The PDK used here is IHP SG13G2 with a modified .lib file: the timing, capacitance and power values were changed, while the .lef, .gds and wire RC files are unchanged. All results below are for the modified .lib, and differ from what the original PDK gives.

## config.mk

```make
export PLATFORM = ihp-sg13g2
export DESIGN_NAME = fifo_rd_stream_flat
export DESIGN_NICKNAME = d
export VERILOG_FILES = /design/src/rtl/fifo_rd_stream_if.sv /design/src/rtl/fifo_rd_stream.sv /design/src/flat_wrapper.sv
export SDC_FILE = /design/constraint.sdc
export NUM_CORES = 1
export LEC_CHECK = 0
export BUFFER_PORTS_ARGS = -buffer_cell sg13g2_buf_1
export CAP_MARGIN = 10
export CORE_AREA = 18 18 106 109
export DETAILED_ROUTE_END_ITERATION = 16
export DIE_AREA = 0 0 124 127
export GPL_ROUTABILITY_DRIVEN = 0
export LIB_FILES = /design/modified/sg13g2_stdcell_typ_1p20V_25C.lib
export PLACE_DENSITY_LB_ADDON = 0.1
export SLEW_MARGIN = 20
export SYNTH_ARGS = -nofsm -noshare
export SYNTH_HDL_FRONTEND = slang
export SYNTH_SLANG_ARGS = --single-unit
```

## constraint.sdc

```tcl
create_clock -name i_clk -period 0.9 [get_ports i_clk]
set_input_delay 0.18 -clock i_clk [delete_from_list [all_inputs] [get_ports i_clk]]
set_output_delay 0.18 -clock i_clk [all_outputs]
set_load 0.01 [all_outputs]
```

## src/rtl/fifo_rd_stream_if.sv

```systemverilog
// Bundles the FIFO read port and the outgoing valid/ready stream of fifo_rd_stream.
// The master modport is the adapter. The slave modport is the FIFO plus the consumer.
interface fifo_rd_stream_if #(
    parameter int unsigned DATA_WIDTH = 8
);
    logic                  fifo_rd_en;
    logic [DATA_WIDTH-1:0] fifo_rd_data;
    logic                  fifo_empty;
    logic                  m_valid;
    logic [DATA_WIDTH-1:0] m_data;
    logic                  m_ready;

    modport master (
        output fifo_rd_en,
        input  fifo_rd_data,
        input  fifo_empty,
        output m_valid,
        output m_data,
        input  m_ready
    );

    modport slave (
        input  fifo_rd_en,
        output fifo_rd_data,
        output fifo_empty,
        input  m_valid,
        input  m_data,
        output m_ready
    );
endinterface

```

## src/rtl/fifo_rd_stream.sv

```systemverilog
// Drains a synchronous FIFO with one-cycle read latency into a valid/ready stream.
// A 2-entry skid buffer sustains one word per clock. The block also counts delivered words.
module fifo_rd_stream #(
    parameter int unsigned DATA_WIDTH = 8,
    parameter int unsigned CNT_WIDTH  = 16
) (
    input  logic                 i_clk,
    input  logic                 i_rst,
    input  logic                 i_enable,
    fifo_rd_stream_if.master     bus,
    output logic                 o_busy,
    output logic [CNT_WIDTH-1:0] o_word_cnt
);

    typedef enum logic [1:0] {StIdle, StRun, StStop} state_e;

    state_e                r_state;
    state_e                w_state_next;
    logic [1:0]            r_occ;
    logic [1:0]            w_occ_next;
    logic                  r_inflight;
    logic                  r_head;
    logic [DATA_WIDTH-1:0] r_buf [2];
    logic [CNT_WIDTH-1:0]  r_word_cnt;
    logic                  w_pop;
    logic                  w_rd_en;
    logic [2:0]            w_level;
    logic                  w_tail;

    assign w_pop   = (r_occ != 2'd0) && bus.m_ready;
    // Buffer level one edge ahead: with it, a read is issued only if its data will fit.
    assign w_level = {1'b0, r_occ} + {2'b00, r_inflight} - {2'b00, w_pop};
    // The level is at most 1 whenever data is captured, so head + occ (mod 2) is the free slot.
    assign w_tail  = r_head ^ r_occ[0];

    always_comb begin
        w_state_next = r_state;
        w_rd_en      = 1'b0;
        unique case (r_state)
            StIdle: begin
                if (i_enable) w_state_next = StRun;
            end
            StRun: begin
                w_rd_en = !bus.fifo_empty && (w_level <= 3'd1);
                if (!i_enable) w_state_next = StStop;
            end
            StStop: begin
                if (i_enable) begin
                    w_state_next = StRun;
                end else if ((r_occ == 2'd0) && !r_inflight) begin
                    w_state_next = StIdle;
                end
            end
            default: w_state_next = StIdle;
        endcase
    end

    always_comb begin
        w_occ_next = r_occ;
        unique case ({r_inflight, w_pop})
            2'b10:   w_occ_next = r_occ + 2'd1;
            2'b01:   w_occ_next = r_occ - 2'd1;
            default: w_occ_next = r_occ;
        endcase
    end

    always_ff @(posedge i_clk) begin
        if (i_rst) begin
            r_state <= StIdle;
        end else begin
            r_state <= w_state_next;
        end
    end

    always_ff @(posedge i_clk) begin
        if (i_rst) begin
            r_occ      <= 2'd0;
            r_inflight <= 1'b0;
            r_head     <= 1'b0;
            r_buf[0]   <= '0;
            r_buf[1]   <= '0;
            r_word_cnt <= '0;
        end else begin
            r_occ      <= w_occ_next;
            r_inflight <= w_rd_en;
            if (w_pop) begin
                r_head     <= ~r_head;
                r_word_cnt <= r_word_cnt + CNT_WIDTH'(1);
            end
            if (r_inflight) begin
                r_buf[w_tail] <= bus.fifo_rd_data;
            end
        end
    end

    assign bus.fifo_rd_en = w_rd_en;
    assign bus.m_valid    = (r_occ != 2'd0);
    assign bus.m_data     = r_buf[r_head];
    assign o_busy         = (r_state != StIdle);
    assign o_word_cnt     = r_word_cnt;

endmodule

```

## src/flat_wrapper.sv

```systemverilog
// flat-port wrapper written by rule: the top's interface ports become plain ports
module fifo_rd_stream_flat 
#(
    parameter int unsigned DATA_WIDTH = 8,
    parameter int unsigned CNT_WIDTH  = 16
)
  (i_clk, i_rst, i_enable, o_busy, o_word_cnt, bus_fifo_rd_en, bus_fifo_rd_data, bus_fifo_empty, bus_m_valid, bus_m_data, bus_m_ready);
  fifo_rd_stream_if #(.DATA_WIDTH(DATA_WIDTH)) bus_i ();
  input  logic i_clk;
  input  logic i_rst;
  input  logic i_enable;
  output logic o_busy;
  output logic [CNT_WIDTH-1:0] o_word_cnt;
  output wire logic [$bits(bus_i.fifo_rd_en)-1:0] bus_fifo_rd_en;
  input wire logic [$bits(bus_i.fifo_rd_data)-1:0] bus_fifo_rd_data;
  input wire logic [$bits(bus_i.fifo_empty)-1:0] bus_fifo_empty;
  output wire logic [$bits(bus_i.m_valid)-1:0] bus_m_valid;
  output wire logic [$bits(bus_i.m_data)-1:0] bus_m_data;
  input wire logic [$bits(bus_i.m_ready)-1:0] bus_m_ready;
  assign bus_fifo_rd_en = bus_i.fifo_rd_en;
  assign bus_i.fifo_rd_data = bus_fifo_rd_data;
  assign bus_i.fifo_empty = bus_fifo_empty;
  assign bus_m_valid = bus_i.m_valid;
  assign bus_m_data = bus_i.m_data;
  assign bus_i.m_ready = bus_m_ready;
  fifo_rd_stream #(.DATA_WIDTH(DATA_WIDTH), .CNT_WIDTH(CNT_WIDTH)) u_core (.i_clk(i_clk), .i_rst(i_rst), .i_enable(i_enable), .bus(bus_i), .o_busy(o_busy), .o_word_cnt(o_word_cnt));
endmodule
```

## ihp-sg13g2_excerpts/config.mk

```make
# Some lines of ihp-sg13g2/config.mk
# A value set with ?= is a default, which the design's own settings replace.
export DONT_USE_CELLS += \
sg13g2_lgcp_1 \
sg13g2_sighold \
sg13g2_slgcp_1 \
sg13g2_dfrbp_2
export MIN_ROUTING_LAYER    ?= Metal2
export MAX_ROUTING_LAYER    ?= Metal5
```

## ihp-sg13g2_excerpts/tech.lef

```lef
# Some lines of ihp-sg13g2/lef/sg13g2_tech.lef
LAYER Metal1
  TYPE ROUTING ;
  DIRECTION HORIZONTAL ;
  PITCH 0.42 ;
  WIDTH 0.16 ;
END Metal1
LAYER Metal2
  TYPE ROUTING ;
  DIRECTION VERTICAL ;
  PITCH 0.48 ;
  WIDTH 0.20 ;
END Metal2
LAYER Metal3
  TYPE ROUTING ;
  DIRECTION HORIZONTAL ;
  PITCH 0.42 ;
  WIDTH 0.20 ;
END Metal3
LAYER Metal4
  TYPE ROUTING ;
  DIRECTION VERTICAL ;
  PITCH 0.48 ;
  WIDTH 0.20 ;
END Metal4
LAYER Metal5
  TYPE ROUTING ;
  DIRECTION HORIZONTAL ;
  PITCH 0.42 ;
  WIDTH 0.20 ;
END Metal5
# Some lines of ihp-sg13g2/lef/sg13g2_stdcell.lef
SITE CoreSite
  CLASS CORE ;
  SIZE 0.48 BY 3.78 ;
END CoreSite
```

## ihp-sg13g2_excerpts/setRC.tcl

```tcl
# Some lines of ihp-sg13g2/setRC.tcl
# kohm/um and pF/um, for estimates until the routed wires are extracted.
set_layer_rc -layer Metal2 -resistance 2.53519E-03 -capacitance 1.69121E-04
set_layer_rc -layer Metal3 -resistance 1.54329E-03 -capacitance 1.82832E-04
set_layer_rc -layer Metal4 -resistance 6.31424E-04 -capacitance 1.66454E-04
set_layer_rc -layer Metal5 -resistance 6.84051E-04 -capacitance 8.57431E-05
set_wire_rc -signal -resistance 2.07259E-03 -capacitance 1.73072E-04
set_wire_rc -clock -resistance 2.48603E-03 -capacitance 1.44812E-04
```

## ihp-sg13g2_excerpts/modified/cells.lib

```liberty
/* modified .lib: these are not the original PDK's values */
/* An excerpt, not the whole library; the values are the modified ones that the flow read. Cells:
   for some kinds of gate, the type with the most total area after synthesis (run 1). Some cells of
   the worst setup path after layout (run 1) are included. Some of that path's arcs have their delay
   table, with only the index points near the path's slews and loads. Further tables are examples,
   with their first few index points only. Other cells, attributes and tables are omitted. */
/* /design/modified/sg13g2_stdcell_typ_1p20V_25C.lib (modified) */
library (sg13g2_stdcell_typ_1p20V_25C) {
  delay_model : table_lookup;
  capacitive_load_unit (1,pf);
  leakage_power_unit : "1pW";
  time_unit : "1ns";
  voltage_unit : "1V";
  nom_voltage : 1.2;
  power_lut_template (POWER_7x7ds1) {
    variable_1 : input_transition_time;
    variable_2 : total_output_net_capacitance;
  }
  lu_table_template (TIMING_DELAY_7x7ds1) {
    variable_1 : input_net_transition;
    variable_2 : total_output_net_capacitance;
  }
  power_lut_template (passive_POWER_7x1ds1) {
    variable_1 : input_transition_time;
  }
  cell (sg13g2_a21oi_1) {
    area : 9.072;
    cell_leakage_power : 266.731;
    pin (Y) {
      direction : "output";
      function : "!((A1*A2)+B1)";
    }
    pin (A1) {
      direction : "input";
      capacitance : 0.00268239;
    }
    pin (A2) {
      direction : "input";
      capacitance : 0.00271405;
    }
    pin (B1) {
      direction : "input";
      capacitance : 0.00256168;
    }
  }
  cell (sg13g2_a21oi_2) {
    area : 14.5152;
    pin (Y) {
      direction : "output";
      function : "!((A1*A2)+B1)";
      timing () {
        related_pin : "A1";
        timing_sense : negative_unate;
        timing_type : combinational;
        cell_fall (TIMING_DELAY_7x7ds1) {
          index_1 ("0.0186, 0.0966");
          index_2 ("0.001, 0.0468");
          values ( \
            "0.0223786, 0.08285", \
            "0.0395088, 0.108909" \
          );
        }
      }
    }
    pin (A1) {
      direction : "input";
      capacitance : 0.00517361;
    }
    pin (A2) {
      direction : "input";
      capacitance : 0.00541145;
    }
    pin (B1) {
      direction : "input";
      capacitance : 0.0050197;
    }
  }
  cell (sg13g2_and4_1) {
    area : 14.5152;
    cell_leakage_power : 347.872;
    pin (X) {
      direction : "output";
      function : "(A*B*C*D)";
      timing () {
        related_pin : "A";
        timing_sense : positive_unate;
        timing_type : combinational;
        cell_rise (TIMING_DELAY_7x7ds1) {
          index_1 ("0.0186, 0.0966");
          index_2 ("0.001, 0.0234, 0.039");
          values ( \
            "0.103543, 0.178951, 0.220418", \
            "0.130913, 0.206946, 0.248339" \
          );
        }
      }
    }
    pin (A) {
      direction : "input";
      capacitance : 0.00234607;
    }
    pin (B) {
      direction : "input";
      capacitance : 0.00247083;
    }
    pin (C) {
      direction : "input";
      capacitance : 0.00246628;
    }
    pin (D) {
      direction : "input";
      capacitance : 0.00247416;
    }
  }
  cell (sg13g2_buf_1) {
    area : 7.2576;
    cell_leakage_power : 265.864;
    pin (X) {
      direction : "output";
      function : "A";
      timing () {
        related_pin : "A";
        timing_sense : positive_unate;
        timing_type : combinational;
        cell_fall (TIMING_DELAY_7x7ds1) {
          index_1 ("0.0186, 0.0966");
          index_2 ("0.001, 0.0234");
          values ( \
            "0.0490094, 0.100339", \
            "0.0794976, 0.132186" \
          );
        }
      }
    }
    pin (A) {
      direction : "input";
      capacitance : 0.00212759;
    }
  }
  cell (sg13g2_dfrbpq_1) {
    area : 48.9888;
    cell_leakage_power : 704.512;
    pin (Q) {
      direction : "output";
      function : "IQ";
    }
    pin (CLK) {
      direction : "input";
      capacitance : 0.00362828;
      internal_power () {
        rise_power (passive_POWER_7x1ds1) {
          index_1 ("0.0186, 0.0966");
          values ( \
            "0.00706995, 0.00682272" \
          );
        }
      }
    }
    pin (D) {
      direction : "input";
      capacitance : 0.0018597;
    }
    pin (RESET_B) {
      direction : "input";
      capacitance : 0.00666352;
    }
    ff (IQ,IQN) {
      clear : "RESET_B'";
      clocked_on : "CLK";
      next_state : "D";
    }
  }
  cell (sg13g2_dfrbpq_2) {
    area : 50.8032;
    pin (Q) {
      direction : "output";
      function : "IQ";
      timing () {
        related_pin : "CLK";
        timing_sense : non_unate;
        timing_type : rising_edge;
        cell_rise (TIMING_DELAY_7x7ds1) {
          index_1 ("0.0186, 0.0966, 0.174");
          index_2 ("0.001, 0.0468");
          values ( \
            "0.16078, 0.229675", \
            "0.196827, 0.265714", \
            "0.221486, 0.290358" \
          );
        }
      }
    }
    pin (CLK) {
      direction : "input";
      capacitance : 0.00364057;
    }
    pin (D) {
      direction : "input";
      capacitance : 0.0018645;
    }
    pin (RESET_B) {
      direction : "input";
      capacitance : 0.00672124;
    }
    ff (IQ,IQN) {
      clear : "RESET_B'";
      clocked_on : "CLK";
      next_state : "D";
    }
  }
  cell (sg13g2_inv_1) {
    area : 5.4432;
    cell_leakage_power : 151.838;
    pin (Y) {
      direction : "output";
      function : "!(A)";
      timing () {
        related_pin : "A";
        timing_sense : negative_unate;
        timing_type : combinational;
        cell_rise (TIMING_DELAY_7x7ds1) {
          index_1 ("0.0186, 0.0966, 0.174");
          index_2 ("0.001, 0.0234");
          values ( \
            "0.0141896, 0.0585789", \
            "0.027485, 0.0878915", \
            "0.0341269, 0.111111" \
          );
        }
      }
    }
    pin (A) {
      direction : "input";
      capacitance : 0.00326889;
    }
  }
  cell (sg13g2_mux2_1) {
    area : 18.144;
    cell_leakage_power : 564.116;
    pin (X) {
      direction : "output";
      function : "(!S*A0)+(S*A1)";
      timing () {
        related_pin : "A0";
        timing_sense : positive_unate;
        timing_type : combinational;
        cell_rise (TIMING_DELAY_7x7ds1) {
          index_1 ("0.0186, 0.0966, 0.174");
          index_2 ("0.001, 0.0234, 0.039");
          values ( \
            "0.0606548, 0.114873, 0.148953", \
            "0.08792, 0.142394, 0.176548", \
            "0.106474, 0.161633, 0.195897" \
          );
        }
      }
      internal_power () {
        related_pin : "S";
        rise_power (POWER_7x7ds1) {
          index_1 ("0.0186, 0.0966");
          index_2 ("0.001, 0.0234");
          values ( \
            "0.00580913, 0.00605272", \
            "0.00575068, 0.00598191" \
          );
        }
      }
    }
    pin (A0) {
      direction : "input";
      capacitance : 0.00325324;
    }
    pin (A1) {
      direction : "input";
      capacitance : 0.00337499;
    }
    pin (S) {
      direction : "input";
      capacitance : 0.00590886;
    }
  }
  cell (sg13g2_nand4_1) {
    area : 10.8864;
    cell_leakage_power : 104.392;
    pin (Y) {
      direction : "output";
      function : "!(A*B*C*D)";
      timing () {
        related_pin : "A";
        timing_sense : negative_unate;
        timing_type : combinational;
        cell_rise (TIMING_DELAY_7x7ds1) {
          index_1 ("0.0186, 0.0966");
          index_2 ("0.001, 0.0234, 0.039");
          values ( \
            "0.0248015, 0.0825847, 0.12193", \
            "0.047798, 0.121938, 0.162471" \
          );
        }
      }
    }
    pin (A) {
      direction : "input";
      capacitance : 0.00252651;
    }
    pin (B) {
      direction : "input";
      capacitance : 0.0026491;
    }
    pin (C) {
      direction : "input";
      capacitance : 0.00266558;
    }
    pin (D) {
      direction : "input";
      capacitance : 0.00263942;
    }
  }
  cell (sg13g2_nor2b_1) {
    area : 9.072;
    cell_leakage_power : 186.269;
    pin (Y) {
      direction : "output";
      function : "!(A+!B_N)";
      internal_power () {
        related_pin : "B_N";
        rise_power (POWER_7x7ds1) {
          index_1 ("0.0186, 0.0966, 0.174");
          index_2 ("0.001, 0.0234, 0.039");
          values ( \
            "0.00406023, 0.00421588, 0.00420476", \
            "0.00396752, 0.00416674, 0.00425392", \
            "0.00393649, 0.00411947, 0.00412582" \
          );
        }
      }
    }
    pin (A) {
      direction : "input";
      capacitance : 0.00312812;
    }
    pin (B_N) {
      direction : "input";
      capacitance : 0.00242455;
    }
  }
  cell (sg13g2_nor4_1) {
    area : 10.8864;
    pin (Y) {
      direction : "output";
      function : "!(A+B+C+D)";
      timing () {
        related_pin : "C";
        timing_sense : negative_unate;
        timing_type : combinational;
        cell_rise (TIMING_DELAY_7x7ds1) {
          index_1 ("0.0186, 0.0966, 0.174");
          index_2 ("0.001, 0.0234");
          values ( \
            "0.0810341, 0.302575", \
            "0.1009, 0.324021", \
            "0.114994, 0.34434" \
          );
        }
      }
    }
    pin (A) {
      direction : "input";
      capacitance : 0.00319582;
    }
    pin (B) {
      direction : "input";
      capacitance : 0.00321321;
    }
    pin (C) {
      direction : "input";
      capacitance : 0.00318039;
    }
    pin (D) {
      direction : "input";
      capacitance : 0.00303087;
    }
  }
  cell (sg13g2_o21ai_1) {
    area : 9.072;
    cell_leakage_power : 283.674;
    pin (Y) {
      direction : "output";
      function : "!((A1+A2)*B1)";
      timing () {
        related_pin : "A1";
        timing_sense : negative_unate;
        timing_type : combinational;
        cell_rise (TIMING_DELAY_7x7ds1) {
          index_1 ("0.0186, 0.0966");
          index_2 ("0.001, 0.0234, 0.039");
          values ( \
            "0.0721888, 0.241517, 0.357463", \
            "0.102976, 0.276515, 0.392766" \
          );
        }
      }
    }
    pin (A1) {
      direction : "input";
      capacitance : 0.00313554;
    }
    pin (A2) {
      direction : "input";
      capacitance : 0.00310676;
    }
    pin (B1) {
      direction : "input";
      capacitance : 0.00298496;
    }
  }
  cell (sg13g2_or3_1) {
    area : 12.7008;
    cell_leakage_power : 185.323;
    pin (X) {
      direction : "output";
      function : "(A+B+C)";
      timing () {
        related_pin : "A";
        timing_sense : positive_unate;
        timing_type : combinational;
        cell_rise (TIMING_DELAY_7x7ds1) {
          index_1 ("0.0186, 0.0966, 0.174");
          index_2 ("0.001, 0.0234");
          values ( \
            "0.0509996, 0.104436", \
            "0.0832992, 0.137047", \
            "0.105259, 0.159869" \
          );
        }
      }
    }
    pin (A) {
      direction : "input";
      capacitance : 0.00241263;
    }
    pin (B) {
      direction : "input";
      capacitance : 0.0023507;
    }
    pin (C) {
      direction : "input";
      capacitance : 0.00223486;
    }
  }
  cell (sg13g2_tiehi) {
    area : 7.2576;
    cell_leakage_power : 85.3572;
    pin (L_HI) {
      direction : "output";
      function : "1";
    }
  }
  cell (sg13g2_xnor2_1) {
    area : 14.5152;
    cell_leakage_power : 255.145;
    pin (Y) {
      direction : "output";
      function : "!(A^B)";
      timing () {
        related_pin : "A";
        timing_sense : non_unate;
        timing_type : combinational;
        cell_rise (TIMING_DELAY_7x7ds1) {
          index_1 ("0.0186, 0.0966, 0.174");
          index_2 ("0.001, 0.0234");
          values ( \
            "0.0533082, 0.182687", \
            "0.080299, 0.214211", \
            "0.0970663, 0.24144" \
          );
        }
      }
    }
    pin (A) {
      direction : "input";
      capacitance : 0.00652128;
    }
    pin (B) {
      direction : "input";
      capacitance : 0.00590244;
    }
  }
}
```

Results with the modified .lib:
# Word level (Yosys, flattened, before mapping)
# Memories as Yosys holds them, arrays and structs flattened. A register that Yosys moved wholly into a read port is not among the register bits.
# Cells that the tools add are included.
dict set report word_totals {
  reg_bits 22
  ramBits 16
  input_bits 13
  out_inout_bits 27
  word_cells 50
  mem_count 1
}
# memory depth width rd rd_ports_with_merged_regs write_ports line
set memory_table {}
lappend memory_table {u_core.r_buf 2 8 1 1 2 fifo_rd_stream.sv:23} ;# logic [DATA_WIDTH-1:0] r_buf [2];
dict set report classes {
  n_addsub 5
  n_lt_le_gt_ge 1
  n_eq_ne 7
  muxes 17
  n_bitwise 2
  n_reduce_logical 12
}
# operator n
set op_table {}
lappend op_table {{$add A16 B1 Y16 const B} 1}
lappend op_table {{$mux W1} 10}
lappend op_table {{$mux W2} 4}
lappend op_table {{$mux W8} 1}
lappend op_table {{$reduce_or A8 Y1} 1}
lappend op_table {{$pmux W2 S3} 1}
lappend op_table {{$reduce_bool A2 Y1} 3}
lappend op_table {{$eq A2 B1 Y1 const B} 2}
lappend op_table {{$eq A2 B2 Y1 const B} 2}
lappend op_table {{$logic_not A2 Y1} 2}
lappend op_table {{$ne A2 B2 Y1 const B} 2}
lappend op_table {{$pmux W2 S2} 1}
lappend op_table {{$add A2 B1 Y3} 1}
lappend op_table {{$le A3 B1 Y1 const B} 1}
lappend op_table {{$logic_and A1 B1 Y1} 3}
lappend op_table {{$ne A3 B2 Y1 const B} 1}
lappend op_table {{$reduce_and A3 Y1} 1}
lappend op_table {{$sub A3 B1 Y3} 1}
lappend op_table {{$add A2 B1 Y2 const B} 1}
lappend op_table {{$logic_not A1 Y1} 2}
lappend op_table {{$sub A2 B1 Y2 const B} 1}
lappend op_table {{$not A1 Y1} 1}
lappend op_table {{$xor A1 B1 Y1} 1}

# Longest topological paths before layout
# Gate-level depths: netlist (run 1).
dict set report logic_depth {
  word_depth 6
  ltp_mapped 6
  mapped_depth_nobuf 5
}

# Least setup slack after synthesis (run 1)
# No wires, ideal clock.
dict set report synth_path {
  path_type {reg-to-reg}
  from {register u_core.r_word_cnt[3] (netlist: u_core.o_word_cnt[3])}
  to {register u_core.r_word_cnt[15] (netlist: u_core.o_word_cnt[15])}
  setup_time_ns 0.115
  t_arrival_ns 0.857
  t_required_ns 0.785
  setup_slack_ns -0.072
  stages_incl_launch_ff 5
  n_path_buf 0
  period_less_slack_ns 0.972
  path_cell_list {dfrbpq_1 and4_1 nand4_1 nor4_2 mux2_1}
}
dict set report synth_via {
  elab_chain_cells 1
}
# item line
set synth_rtl {}
lappend synth_rtl {{start: declaration} fifo_rd_stream.sv:24} ;# logic [CNT_WIDTH-1:0] r_word_cnt;
lappend synth_rtl {{start signal: assignment} fifo_rd_stream.sv:88} ;# r_word_cnt <= r_word_cnt + CNT_WIDTH'(1);
lappend synth_rtl {{$add A16 B1 Y16} fifo_rd_stream.sv:88}
# Every way passes these cells.
# A chain may end at the register's enable or synchronous reset.

# Final worst setup path (run 1)
dict set report layout_path {
  from {register u_core.r_occ[1]}
  to {register u_core.r_occ[1]}
}
dict set report layout_via {
  elab_chain_cells 4
  word_cells_on_any_way 8
}
# item line
set layout_rtl {}
lappend layout_rtl {{start: declaration} fifo_rd_stream.sv:19} ;# logic [1:0] r_occ;
lappend layout_rtl {{start signal: assignment} fifo_rd_stream.sv:84} ;# r_occ <= w_occ_next;
lappend layout_rtl {{$reduce_bool A2 Y1} fifo_rd_stream.sv:30} ;# assign w_pop = (r_occ != 2'd0) && bus.m_ready;
lappend layout_rtl {{$logic_and A1 B1 Y1} fifo_rd_stream.sv:30}
lappend layout_rtl {{$eq A2 B1 Y1 / $eq A2 B2 Y1 (equally long branches)} fifo_rd_stream.sv:60} ;# unique case ({r_inflight, w_pop})
lappend layout_rtl {{$pmux W2 S2 / $reduce_bool A2 Y1 (equally long branches)} n/a}
# Several ways; a longest one is shown, not always the timed one.

# The excerpt's cells in the synthesized netlist (run 1)
# cell_type n area_um2
set synth_cells_by_type {}
lappend synth_cells_by_type {dfrbpq_1 39 1910.6}
lappend synth_cells_by_type {mux2_1 26 471.7}
lappend synth_cells_by_type {nor2b_1 19 172.4}
lappend synth_cells_by_type {xnor2_1 7 101.6}
lappend synth_cells_by_type {a21oi_1 8 72.6}
lappend synth_cells_by_type {nand4_1 6 65.3}
lappend synth_cells_by_type {o21ai_1 7 63.5}
lappend synth_cells_by_type {and4_1 4 58.1}
lappend synth_cells_by_type {buf_1 8 58.1}
lappend synth_cells_by_type {nor4_1 3 32.7}
lappend synth_cells_by_type {or3_1 2 25.4}
lappend synth_cells_by_type {inv_1 4 21.8}
lappend synth_cells_by_type {tiehi 1 7.3}
lappend synth_cells_by_type {{types not in the excerpt (14)} 53 491.7}
lappend synth_cells_by_type {total 187 3552.6}

# Slew, load and delay along the final worst setup path (run 1)
# Extracted parasitics: loads include the wires, and delays are computed at the effective capacitance, not at the whole load.
dict set report layout_launch {
  path_type {reg-to-reg}
  launch_clock_arrival_ns 0.2077
}
# cell_type pins edge_in_out wire_delay_in_ns input_transition_ns fanout load_pF cell_delay_ns t_out_ns
set layout_arcs {}
lappend layout_arcs {dfrbpq_2 CLK->Q rise->rise 0.0000 0.0418 2 0.0085 0.1827 0.3904}
lappend layout_arcs {buf_2 A->X rise->rise 0.0001 0.0308 4 0.0214 0.0866 0.4771}
lappend layout_arcs {a21oi_2 A1->Y rise->fall 0.0001 0.0497 2 0.0124 0.0451 0.5223}
lappend layout_arcs {buf_1 A->X fall->fall 0.0002 0.0358 1 0.0048 0.0646 0.5870}
lappend layout_arcs {buf_1 A->X fall->fall 0.0000 0.0234 1 0.0043 0.0584 0.6455}
lappend layout_arcs {buf_1 A->X fall->fall 0.0000 0.0216 1 0.0053 0.0600 0.7056}
lappend layout_arcs {buf_1 A->X fall->fall 0.0000 0.0241 1 0.0043 0.0586 0.7642}
lappend layout_arcs {buf_1 A->X fall->fall 0.0000 0.0216 1 0.0103 0.0714 0.8357}
lappend layout_arcs {buf_1 A->X fall->fall 0.0002 0.0376 1 0.0059 0.0677 0.9035}
lappend layout_arcs {nor4_1 C->Y fall->rise 0.0001 0.0261 1 0.0033 0.1057 1.0093}
dict set report layout_path_end {
  t_arrival_ns 1.0094
  t_required_ns 0.9790
  setup_slack_ns -0.0304
}

Results with the modified .lib:
==> results of run 1 <==
[state kept, by name (all words and copies together) (netlist names), named ones only]
register / flops
u_core.r_state: 2
u_core.o_word_cnt: 16
u_core.r_occ: 2
u_core.r_inflight: 1
u_core.r_head: 1
u_core.r_buf: 16
[Yosys cell counts]
library cell,instances,area share
nor4_2,1,0.0061
nand2_1,4,0.0082
nand3_1,5,0.013
nor2b_1,19,0.049
and4_1,4,0.016
buf_2,1,0.0026
dfrbpq_1,39,0.54
nor3_1,4,0.010
inv_1,4,0.0061
or2_1,2,0.0051
mux2_1,26,0.13
o21ai_1,7,0.018
or4_1,1,0.0041
a21oi_1,8,0.020
buf_1,8,0.016
xnor2_1,7,0.029
xor2_1,6,0.025
inv_2,1,0.0020
nor2_1,20,0.041
nand4_1,6,0.018
and2_2,1,0.0031
nand2b_1,5,0.013
and2_1,1,0.0026
or3_1,2,0.0072
tiehi,1,0.0020
nor4_1,3,0.0092
nand3b_1,1,0.0036
[critical path, stage by stage, from the launching register on]
cell and delay (ns):
dfrbpq_2 0.18, buf_2 0.09, a21oi_2 0.05, buf_1 0.06
buf_1 0.06, buf_1 0.06, buf_1 0.06, buf_1 0.07
buf_1 0.07, nor4_1 0.11
[metal layers]
| metal | track usage | up-vias | wire length (um) |
|---|---|---|---|
| Metal2 | 0.1473 | 679 | 3637 |
| Metal4 | 0.0006098 | 0 | 46 |
| Metal1 | - | 899 | - |
| Metal5 | 0 | - | 0 |
| Metal3 | 0.09077 | 10 | 2585 |
[repair_timing]
action,CTS,global route
endpoints found under the setup margin,7,22
pin swaps,5,9
gates resized for setup,10,15
setup buffers,10,8
hold endpoints to repair,0,0
[through the flow]
stage	cell area, sq um	power, uW
finish	4750	2403
detailed placement	4355	1646
floorplan	3834	1606
global placement	4355	1645
CTS	4658	2424
global route	4750	2521
[power by group through the flow]
| stage | logic, uW | registers, uW | clock network [uW] |
|---|---|---|---|
| 6_report | 121 | 1520 | 763 |
| 2_1_floorplan | 70.8 | 1540 | 0 |
| 3_5_place_dp | 108 | 1540 | 0 |
| 5_1_grt | 137 | 1520 | 866 |
| 4_1_cts | 114 | 1520 | 792 |
| 3_3_place_gp | 108 | 1540 | 0 |
[path summary, 6_finish.rpt]
path	start	end	cells past startpoint
max	u_core.r_occ[1]	u_core.r_occ[1]	9
min	bus_fifo_empty	u_core.r_inflight	2
max reg2reg	u_core.r_occ[1]	u_core.r_occ[1]	9
min reg2reg	u_core.r_state[1]	u_core.r_state[0]	1
[cell type report]
type,count,area share
multi-input cells,133,0.3327
tie cells,39,0.05959
inverters,5,0.006112
repair buffers,88,0.1570
flip-flops and latches,39,0.4049
clock buffers,16,0.03973
[logic make-up after synthesis]
group / count (synthesis)
mux: 26
xor+xnor: 13
flops: 39
compound gates: 15
other cells: 1
simple gates: 79
buf+inv: 14
[layout by cell type (no fill, tap or decap), types with 5 or more instances in the layout]
| cell | synthesis | routed |
|---|---|---|
| buf_1 | 8 | 71 |
| tiehi | 1 | 39 |
| dfrbpq_1 | 39 | 32 |
| mux2_1 | 26 | 26 |
| nor2b_1 | 19 | 19 |
| nor2_1 | 20 | 18 |
| buf_2 | 1 | 16 |
| buf_4 | 0 | 14 |
| o21ai_1 | 7 | 7 |
| xnor2_1 | 7 | 7 |
| dfrbpq_2 | 0 | 7 |
| xor2_1 | 6 | 6 |
| nand4_1 | 6 | 6 |
| nand2b_1 | 5 | 5 |
| a21oi_1 | 8 | 5 |
| nand3_1 | 5 | 5 |
==> flow_metrics.env, run 1 <==
export IMPL_outcome="finished, violations left"
export IMPL_violated_checks="setup timing"
export IMPL_vias=1588
export IMPL_power_density_nw_per_um2=505.8
export IMPL_dpl_worst_slack_ns=-0.1004
export IMPL_synth_mux_area_fraction=0.1328
export IMPL_grt_overflow_total=0
export IMPL_yosysUniqueCellTypes=27
export IMPL_pwr_share_clk=0.318
export IMPL_place_detailed_hpwl_um=4527
export IMPL_die_height_um=127
export IMPL_min_path_type="in2reg"
export IMPL_synthToLayoutAreaGrowth_pct=33.71
export IMPL_worst_endpoint_required_ns=0.98
export IMPL_ioPinCount=40
export IMPL_setup_violations=2
export IMPL_p_switching_uw=552.7
export IMPL_path_class="reg2reg"
export IMPL_finalMaxSlewViolations=0
export IMPL_postCtsHoldBufs=0
export IMPL_setup_total_negative_slack_ns=-0.03714
export IMPL_mappedNetlistArea_sq_um=3553
export IMPL_sequential_cell_area_sq_um=1923
export IMPL_grt_usage=0.05768
export IMPL_pin_count_of_the_biggest_net_entering_global_routing=9
export IMPL_grt_pass1_vias=1688
export IMPL_worst_slew_margin_rel=0.9283
export IMPL_multi_input_area_sq_um=1580
export IMPL_port_buffer_count=39
export IMPL_synth_compound_gate_area_share=0.03830
export IMPL_routed_wirelength_um=6269
export IMPL_critical_path_max_fanout=4
export IMPL_combinational_family_with_the_most_area_after_synthesis="simple AND/OR/NAND/NOR gates"
export IMPL_drc_violations_left=0
export IMPL_dr_first_iter_drc_count=45
export IMPL_worst_vdd_rail_ir_drop_mv=7.050
export IMPL_floorplan_core_area_sq_um=7595
export IMPL_antenna_violations_before_repair=0
export IMPL_maxClockFrequency_ghz=1.075
export IMPL_syn_area_per_cell_sq_um=19.00
export IMPL_final_setup_worst_slack_ns=-0.03036
export IMPL_antennaDiodeCount=0
export IMPL_grt_pass1_wl_um=9928
export IMPL_comb_power_share=0.050
export IMPL_worst_hold_slack_ns=0.1069
export IMPL_num_nets_final=328
export IMPL_hold_viol_final=0
export IMPL_finClkSkew_ns=0.004462
export IMPL_initial_core_util=0.4677
export IMPL_die_ar_sq_um=15750
export IMPL_utilization=0.6254
export IMPL_first_pass_iters=4
export IMPL_worst_ep_arrival_time_ns=1.01
export IMPL_number_of_instances_in_the_synthesized_netlist=187
export IMPL_cap_violations=0
export IMPL_wire_per_inst_um=19.59
export IMPL_period_minus_slack_ns=0.9304
export IMPL_total_instance_count_after_detailed_placement=288
export IMPL_average_vias_per_placed_instance=4.963
export IMPL_period_share=1.034
export IMPL_ctsHtreeMaxLevel=3
export IMPL_cp_start_kind="flip-flop"
export IMPL_power_internal_uw=1850
export IMPL_synth_yosys_seq_area_share=0.5378
export IMPL_tightest_slew_ns=0.1798
export IMPL_p_seq_frac=0.632
export IMPL_r2r_setup_slack_ns=-0.03
export IMPL_synth_xor_area_frac=0.05312
export IMPL_p_leak_uw=0.3149
export IMPL_cts_path_max_buffers=2
export IMPL_post_synth_and_or_nand_nor_area_fraction=0.2089
export IMPL_drt_antenna_violating_nets=0
export IMPL_p_sw_frac=0.2300
export IMPL_rsz_0062_raised_after_global_routing="yes"
export IMPL_endpoint_kind="flip-flop"
export IMPL_die_w_um=124
export IMPL_tritoncts="done"
export IMPL_synth_warnings=1
export IMPL_clock_tree_root_cell="buf_4"
export IMPL_finalNonFillerCells=320
export IMPL_clk_latency_ns=0.21
export IMPL_tap_cells=0
export IMPL_drv_fanout=0
export IMPL_clkTransAtPathRegs_ns=0.04
export IMPL_synth_seq_cells=39
export IMPL_clock_sinks=39
export IMPL_cts_buffers_inserted=9
export IMPL_final_layout_size_suffix_gt1_frac=0.1563
export IMPL_fillCellCount=403
export IMPL_num_rows=23
Power figures use the tool's default switching activity.
==> run 2, diff against run 1 <==
Clock period 0.9 ns to 1.1 ns, I/O delays scaled along.
Results with the modified .lib:
==> run 2 against run 1 <==
  * The flow now finishes without violations
  * Total power decreased by 21%
  * Wire length decreased by 7.5%
  * Highest routed layer unchanged
  * Clock power decreased by 26%
  * Clock skew about the same
==> flow_metrics.env, run 2 (synthesis results as in run 1) <==
export IMPL_die_w_um=124
export IMPL_clock_sinks=39
export IMPL_outcome="finished clean"
export IMPL_initial_core_util=0.4677
export IMPL_clock_tree_root_cell="buf_4"
export IMPL_hold_viol_final=0
export IMPL_ioPinCount=40
export IMPL_p_leak_uw=0.3306
export IMPL_critical_path_max_fanout=8
export IMPL_postCtsHoldBufs=0
export IMPL_cap_violations=0
export IMPL_p_total_uw=1893
export IMPL_die_height_um=127
export IMPL_power_density_nw_per_um2=437.7
export IMPL_tap_cells=0
export IMPL_period_share=0.9206
export IMPL_num_nets_final=297
export IMPL_stdcell_area_sq_um=4326
export IMPL_worst_ep_arrival_time_ns=0.79
export IMPL_grt_pass1_wl_um=9554
export IMPL_num_rows=23
export IMPL_worst_vdd_rail_ir_drop_mv=2.516
export IMPL_finClkSkew_ns=0.004708
export IMPL_reg2regPathDepth=5
export IMPL_grt_pass1_vias=1518
export IMPL_r2r_setup_slack_ns=0.12
export IMPL_antenna_violations_before_repair=0
export IMPL_tightest_slew_ns=0.3426
export IMPL_final_layout_size_suffix_gt1_frac=0.05654
export IMPL_pin_count_of_the_biggest_net_entering_global_routing=9
export IMPL_die_ar_sq_um=15750
export IMPL_drc_violations_left=0
export IMPL_worst_r2r_endpoint="u_core.o_word_cnt[15]"
export IMPL_grt_usage=0.05509
export IMPL_worst_hold_slack_ns=0.1432
export IMPL_crit_reg2reg_launch="u_core.o_word_cnt[2]"
export IMPL_drv_fanout=0
export IMPL_wire_per_inst_um=20.49
export IMPL_hold_depth=2
export IMPL_cp_start_kind="flip-flop"
export IMPL_average_vias_per_placed_instance=5.064
export IMPL_mostFrequentLayoutCells="buf_1 (55), tiehi (39), dfrbpq_1 (38)"
export IMPL_first_pass_iters=4
export IMPL_timing_critical_path_slowest_stage_cell="dfrbpq_1"
export IMPL_place_detailed_hpwl_um=4571
export IMPL_ctsHtreeMaxLevel=3
export IMPL_endpoint_kind="output port"
export IMPL_fillCellCount=437
export IMPL_clkTransAtPathRegs_ns=0.04
export IMPL_antennaDiodeCount=0
export IMPL_floorplan_core_area_sq_um=7595
export IMPL_rsz_0062_raised_after_global_routing="no"
export IMPL_layout_commonest_cell="buf_1"
export IMPL_cpLargestDelayFamily="flip-flops"
export IMPL_setup_violations=0
export IMPL_min_path_type="in2reg"
export IMPL_period_minus_slack_ns=1.013
export IMPL_dr_first_iter_drc_count=80
export IMPL_place_area_sq_um=4162
export IMPL_cts_buffers_inserted=9
export IMPL_endpoint_of_the_worst_hold_timing_path="u_core.r_inflight"
export IMPL_setup_total_negative_slack_ns=0
export IMPL_worst_slew_margin_rel=0.8633
export IMPL_min_delay_start="bus_fifo_empty"
export IMPL_maxClockFrequency_ghz=0.9875
export IMPL_cts_path_max_buffers=2
export IMPL_worst_endpoint_required_ns=0.88
export IMPL_cpPeakStageDelay_ns=0.34
export IMPL_finalMaxSlewViolations=0
export IMPL_synthToLayoutAreaGrowth_pct=21.76
export IMPL_path_class="reg2out"
export IMPL_drt_antenna_violating_nets=0
export IMPL_vias=1433
export IMPL_clk_latency_ns=0.21
export IMPL_critical_path_cell_chain="mux2_1 -> buf_1"
export IMPL_grt_overflow_total=0
export IMPL_port_buffer_count=39
export IMPL_routed_wirelength_um=5799
export IMPL_tritoncts="done"
export IMPL_critPathBufInv=1
-- run 2: metrics by stage --
stage / setup slack (ns) / utilization / cells
2_1_floorplan: 0.1280 / - / 225
3_3_place_gp: 0.02484 / 0.5480 / 271
3_5_place_dp: 0.009428 / 0.5480 / 271
4_1_cts: 0.06029 / 0.5671 / 281
5_1_grt: 0.01339 / 0.5695 / 283
6_report: 0.08731 / 0.5695 / 283
-- run 2: layout make-up --
| type | count | area, sq um | share of cell area |
|---|---|---|---|
| inverter | 5 | 29.03 | 0.006711 |
| multi-input combinational | 133 | 1539 | 0.3557 |
| tie | 39 | 283.0 | 0.06544 |
| clock buffer | 10 | 145.2 | 0.03356 |
| timing repair buffer | 57 | 417.3 | 0.09648 |
| sequential | 39 | 1912 | 0.4421 |
-- run 2: worst max path at each step --
stage | to | slack [ns] | depth (start not counted)
6_report | bus_m_data[0] | 0.09 | 2
4_1_cts | bus_m_data[0] | 0.06 | 2
2_1_floorplan | u_core.o_word_cnt[15] | 0.13 | 4
3_5_place_dp | u_core.o_word_cnt[15] | 0.009 | 5
3_3_place_gp | u_core.o_word_cnt[15] | 0.02 | 5
5_1_grt | bus_m_data[3] | 0.01 | 2
-- run 2: routing by layer --
metal	routed length, um	up-vias	GRT usage
Metal1	-	826	-
Metal2	3319	601	0.1473
Metal3	2461	6	0.08229
Metal4	18	0	0
Metal5	0	-	0
-- run 2: timing repair --
| action | CTS | global route |
|---|---|---|
| setup endpoints to repair | 0 | 3 |
| gates resized for setup | 0 | 1 |
| setup buffers | 0 | 2 |
-- run 2: report_power, final --
part / internal, uW / switching [uW]
Clock: 207 / 356
Sequential: 1240 / 7.61
Combinational: 26.5 / 59.9
-- run 2: worst reg2reg max path: stages (launching register included) --
cell and delay (ns):
dfrbpq_1 0.23, and4_1 0.18, nand4_1 0.11, buf_2 0.10, nor4_2 0.12, mux2_1 0.14
==> run 3, diff against run 2 <==
Settings changed: GPL_TIMING_DRIVEN from default to 0.
Results with the modified .lib:
==> run 3 against run 2 <==
  * Total power about the same
  * Worst hold slack better by 0.00073 ns
  * Core utilization down 0.55 points
  * Fmax down 1.9%
  * First-iteration DRC count down 39%
  * Wire length about the same
  * Via count up 0.14%
  * Flip-flop and latch count unchanged
  * Clock power about the same
  * Global-route usage about the same
  * Final cell count down 2.1%
  * Largest cell class unchanged
==> flow_metrics.env, run 3 (synthesis results as in run 1) <==
export IMPL_outcome="finished clean"
export IMPL_layout_commonest_cell="buf_1"
export IMPL_pwr_share_clk=0.296
export IMPL_final_layout_size_suffix_gt1_frac=0.06137
export IMPL_period_minus_slack_ns=1.032
export IMPL_worst_ep_arrival_time_ns=1.13
export IMPL_synthToLayoutAreaGrowth_pct=20.58
export IMPL_p_leak_uw=0.3338
export IMPL_critical_path_cell_chain="and4_1 -> nand4_1 -> nor4_2 -> mux2_1"
export IMPL_place_area_sq_um=4140
export IMPL_stdcell_area_sq_um=4284
export IMPL_port_buffer_count=38
export IMPL_die_w_um=124
export IMPL_clock_sinks=39
export IMPL_routed_wirelength_um=5797
export IMPL_tap_cells=0
export IMPL_drv_fanout=0
export IMPL_tritoncts="done"
export IMPL_path_class="reg2reg"
export IMPL_power_internal_uw=1469
export IMPL_p_total_uw=1892
export IMPL_cpPeakStageDelay_ns=0.22
export IMPL_p_switching_uw=422.1
export IMPL_antennaDiodeCount=0
export IMPL_antenna_violations_before_repair=0
export IMPL_worst_hold_slack_ns=0.1440
export IMPL_place_detailed_hpwl_um=4498
export IMPL_hold_viol_final=0
export IMPL_finalMaxSlewViolations=0
export IMPL_worst_slew_margin_rel=0.8712
export IMPL_clock_tree_root_cell="buf_4"
export IMPL_utilization=0.5640
export IMPL_min_path_type="in2reg"
export IMPL_finClkSkew_ns=0.002284
export IMPL_cts_buffers_inserted=9
export IMPL_die_height_um=127
export IMPL_p_sw_frac=0.2232
export IMPL_num_rows=23
export IMPL_final_setup_worst_slack_ns=0.06807
export IMPL_grt_usage=0.05503
export IMPL_cp_start_kind="flip-flop"
export IMPL_period_share=0.9381
export IMPL_num_nets_final=291
export IMPL_grt_pass1_wl_um=9583
export IMPL_grt_overflow_total=0
export IMPL_critical_path_max_fanout=5
export IMPL_clkTransAtPathRegs_ns=0.04
export IMPL_mostFrequentLayoutCells="buf_1 (49), tiehi (39), dfrbpq_1 (37)"
export IMPL_drc_violations_left=0
export IMPL_timing_critical_path_slowest_stage_cell="dfrbpq_1"
export IMPL_dr_first_iter_drc_count=49
export IMPL_first_pass_iters=4
export IMPL_die_ar_sq_um=15750
export IMPL_average_vias_per_placed_instance=5.181
export IMPL_clk_latency_ns=0.20
export IMPL_dpl_worst_slack_ns=-0.08588
export IMPL_ioPinCount=40
export IMPL_floorplan_core_area_sq_um=7595
export IMPL_pin_count_of_the_biggest_net_entering_global_routing=9
export IMPL_cap_violations=0
export IMPL_comb_power_share=0.046
export IMPL_ctsHtreeMaxLevel=3
export IMPL_drt_antenna_violating_nets=0
export IMPL_setup_violations=0
export IMPL_endpoint_kind="flip-flop"
export IMPL_rsz_0062_raised_after_global_routing="no"
export IMPL_grt_pass1_vias=1548
export IMPL_wire_per_inst_um=20.93
export IMPL_vias=1435
export IMPL_tightest_slew_ns=0.3229
export IMPL_maxClockFrequency_ghz=0.9691
export IMPL_fillCellCount=435
export IMPL_worst_vdd_rail_ir_drop_mv=5.158
export IMPL_p_seq_frac=0.658
export IMPL_worst_endpoint_required_ns=1.20
export IMPL_initial_core_util=0.4677
export IMPL_cts_path_max_buffers=2
export IMPL_power_density_nw_per_um2=441.6
-- run 3: path summary, 6_finish.rpt --
path	slack, ns	from	cells after the start	to
setup reg to reg	0.07	u_core.o_word_cnt[3]	4	u_core.o_word_cnt[15]
hold / removal	0.14	bus_fifo_empty	2	u_core.r_inflight
hold reg to reg	0.28	u_core.r_state[1]	1	u_core.r_state[0]
setup / recovery	0.07	u_core.o_word_cnt[3]	4	u_core.o_word_cnt[15]
-- run 3: cell type report --
class	count	area, sq um	share of cell area
Tie cell	39	283.0	0.06607
Clock buffer	10	145.2	0.03388
Buffer	8	59.88	0.01398
Timing Repair Buffer	43	313.9	0.07327
Inverter	5	29.03	0.006777
Multi-Input combinational cell	133	1539	0.3592
Sequential cell	39	1914	0.4468
-- run 3: worst max-delay path, delay by kind of cell, from the launching register on --
kind / cells / cell delay (ns)
flip-flops: 1 / 0.22
multiplexers: 1 / 0.14
AND/OR/NAND/NOR: 3 / 0.57
-- run 3: per-layer routing --
metal / track usage / vias to the layer above / routed length (um)
Metal1: - / 815 / -
Metal2: 0.1473 / 604 / 3197
Metal3: 0.08207 / 16 / 2502
Metal4: 0 / 0 / 97
Metal5: 0 / - / 0
-- run 3: through the flow --
step,TNS (ns),instances
5_1_grt,0,277
2_1_floorplan,0,225
4_1_cts,0,278
3_3_place_gp,-0.1402,263
6_report,0,277
3_5_place_dp,-0.3981,268
-- run 3: power groups by stage --
stage	logic (uW)	clock network, uW	registers (uW)
final	86.4	560	1240
after floorplan	57.9	0	1260
after detailed placement	88.1	0	1260
after global routing	99.6	642	1240
after CTS	88.4	590	1240
after global placement	84.4	0	1260
-- run 3: timing repair --
action                                  4_1_cts  5_1_grt
setup buffers                                 0        0
gates resized for setup                       0        3
hold buffers                                  0        0
endpoints found under the setup margin        0       10
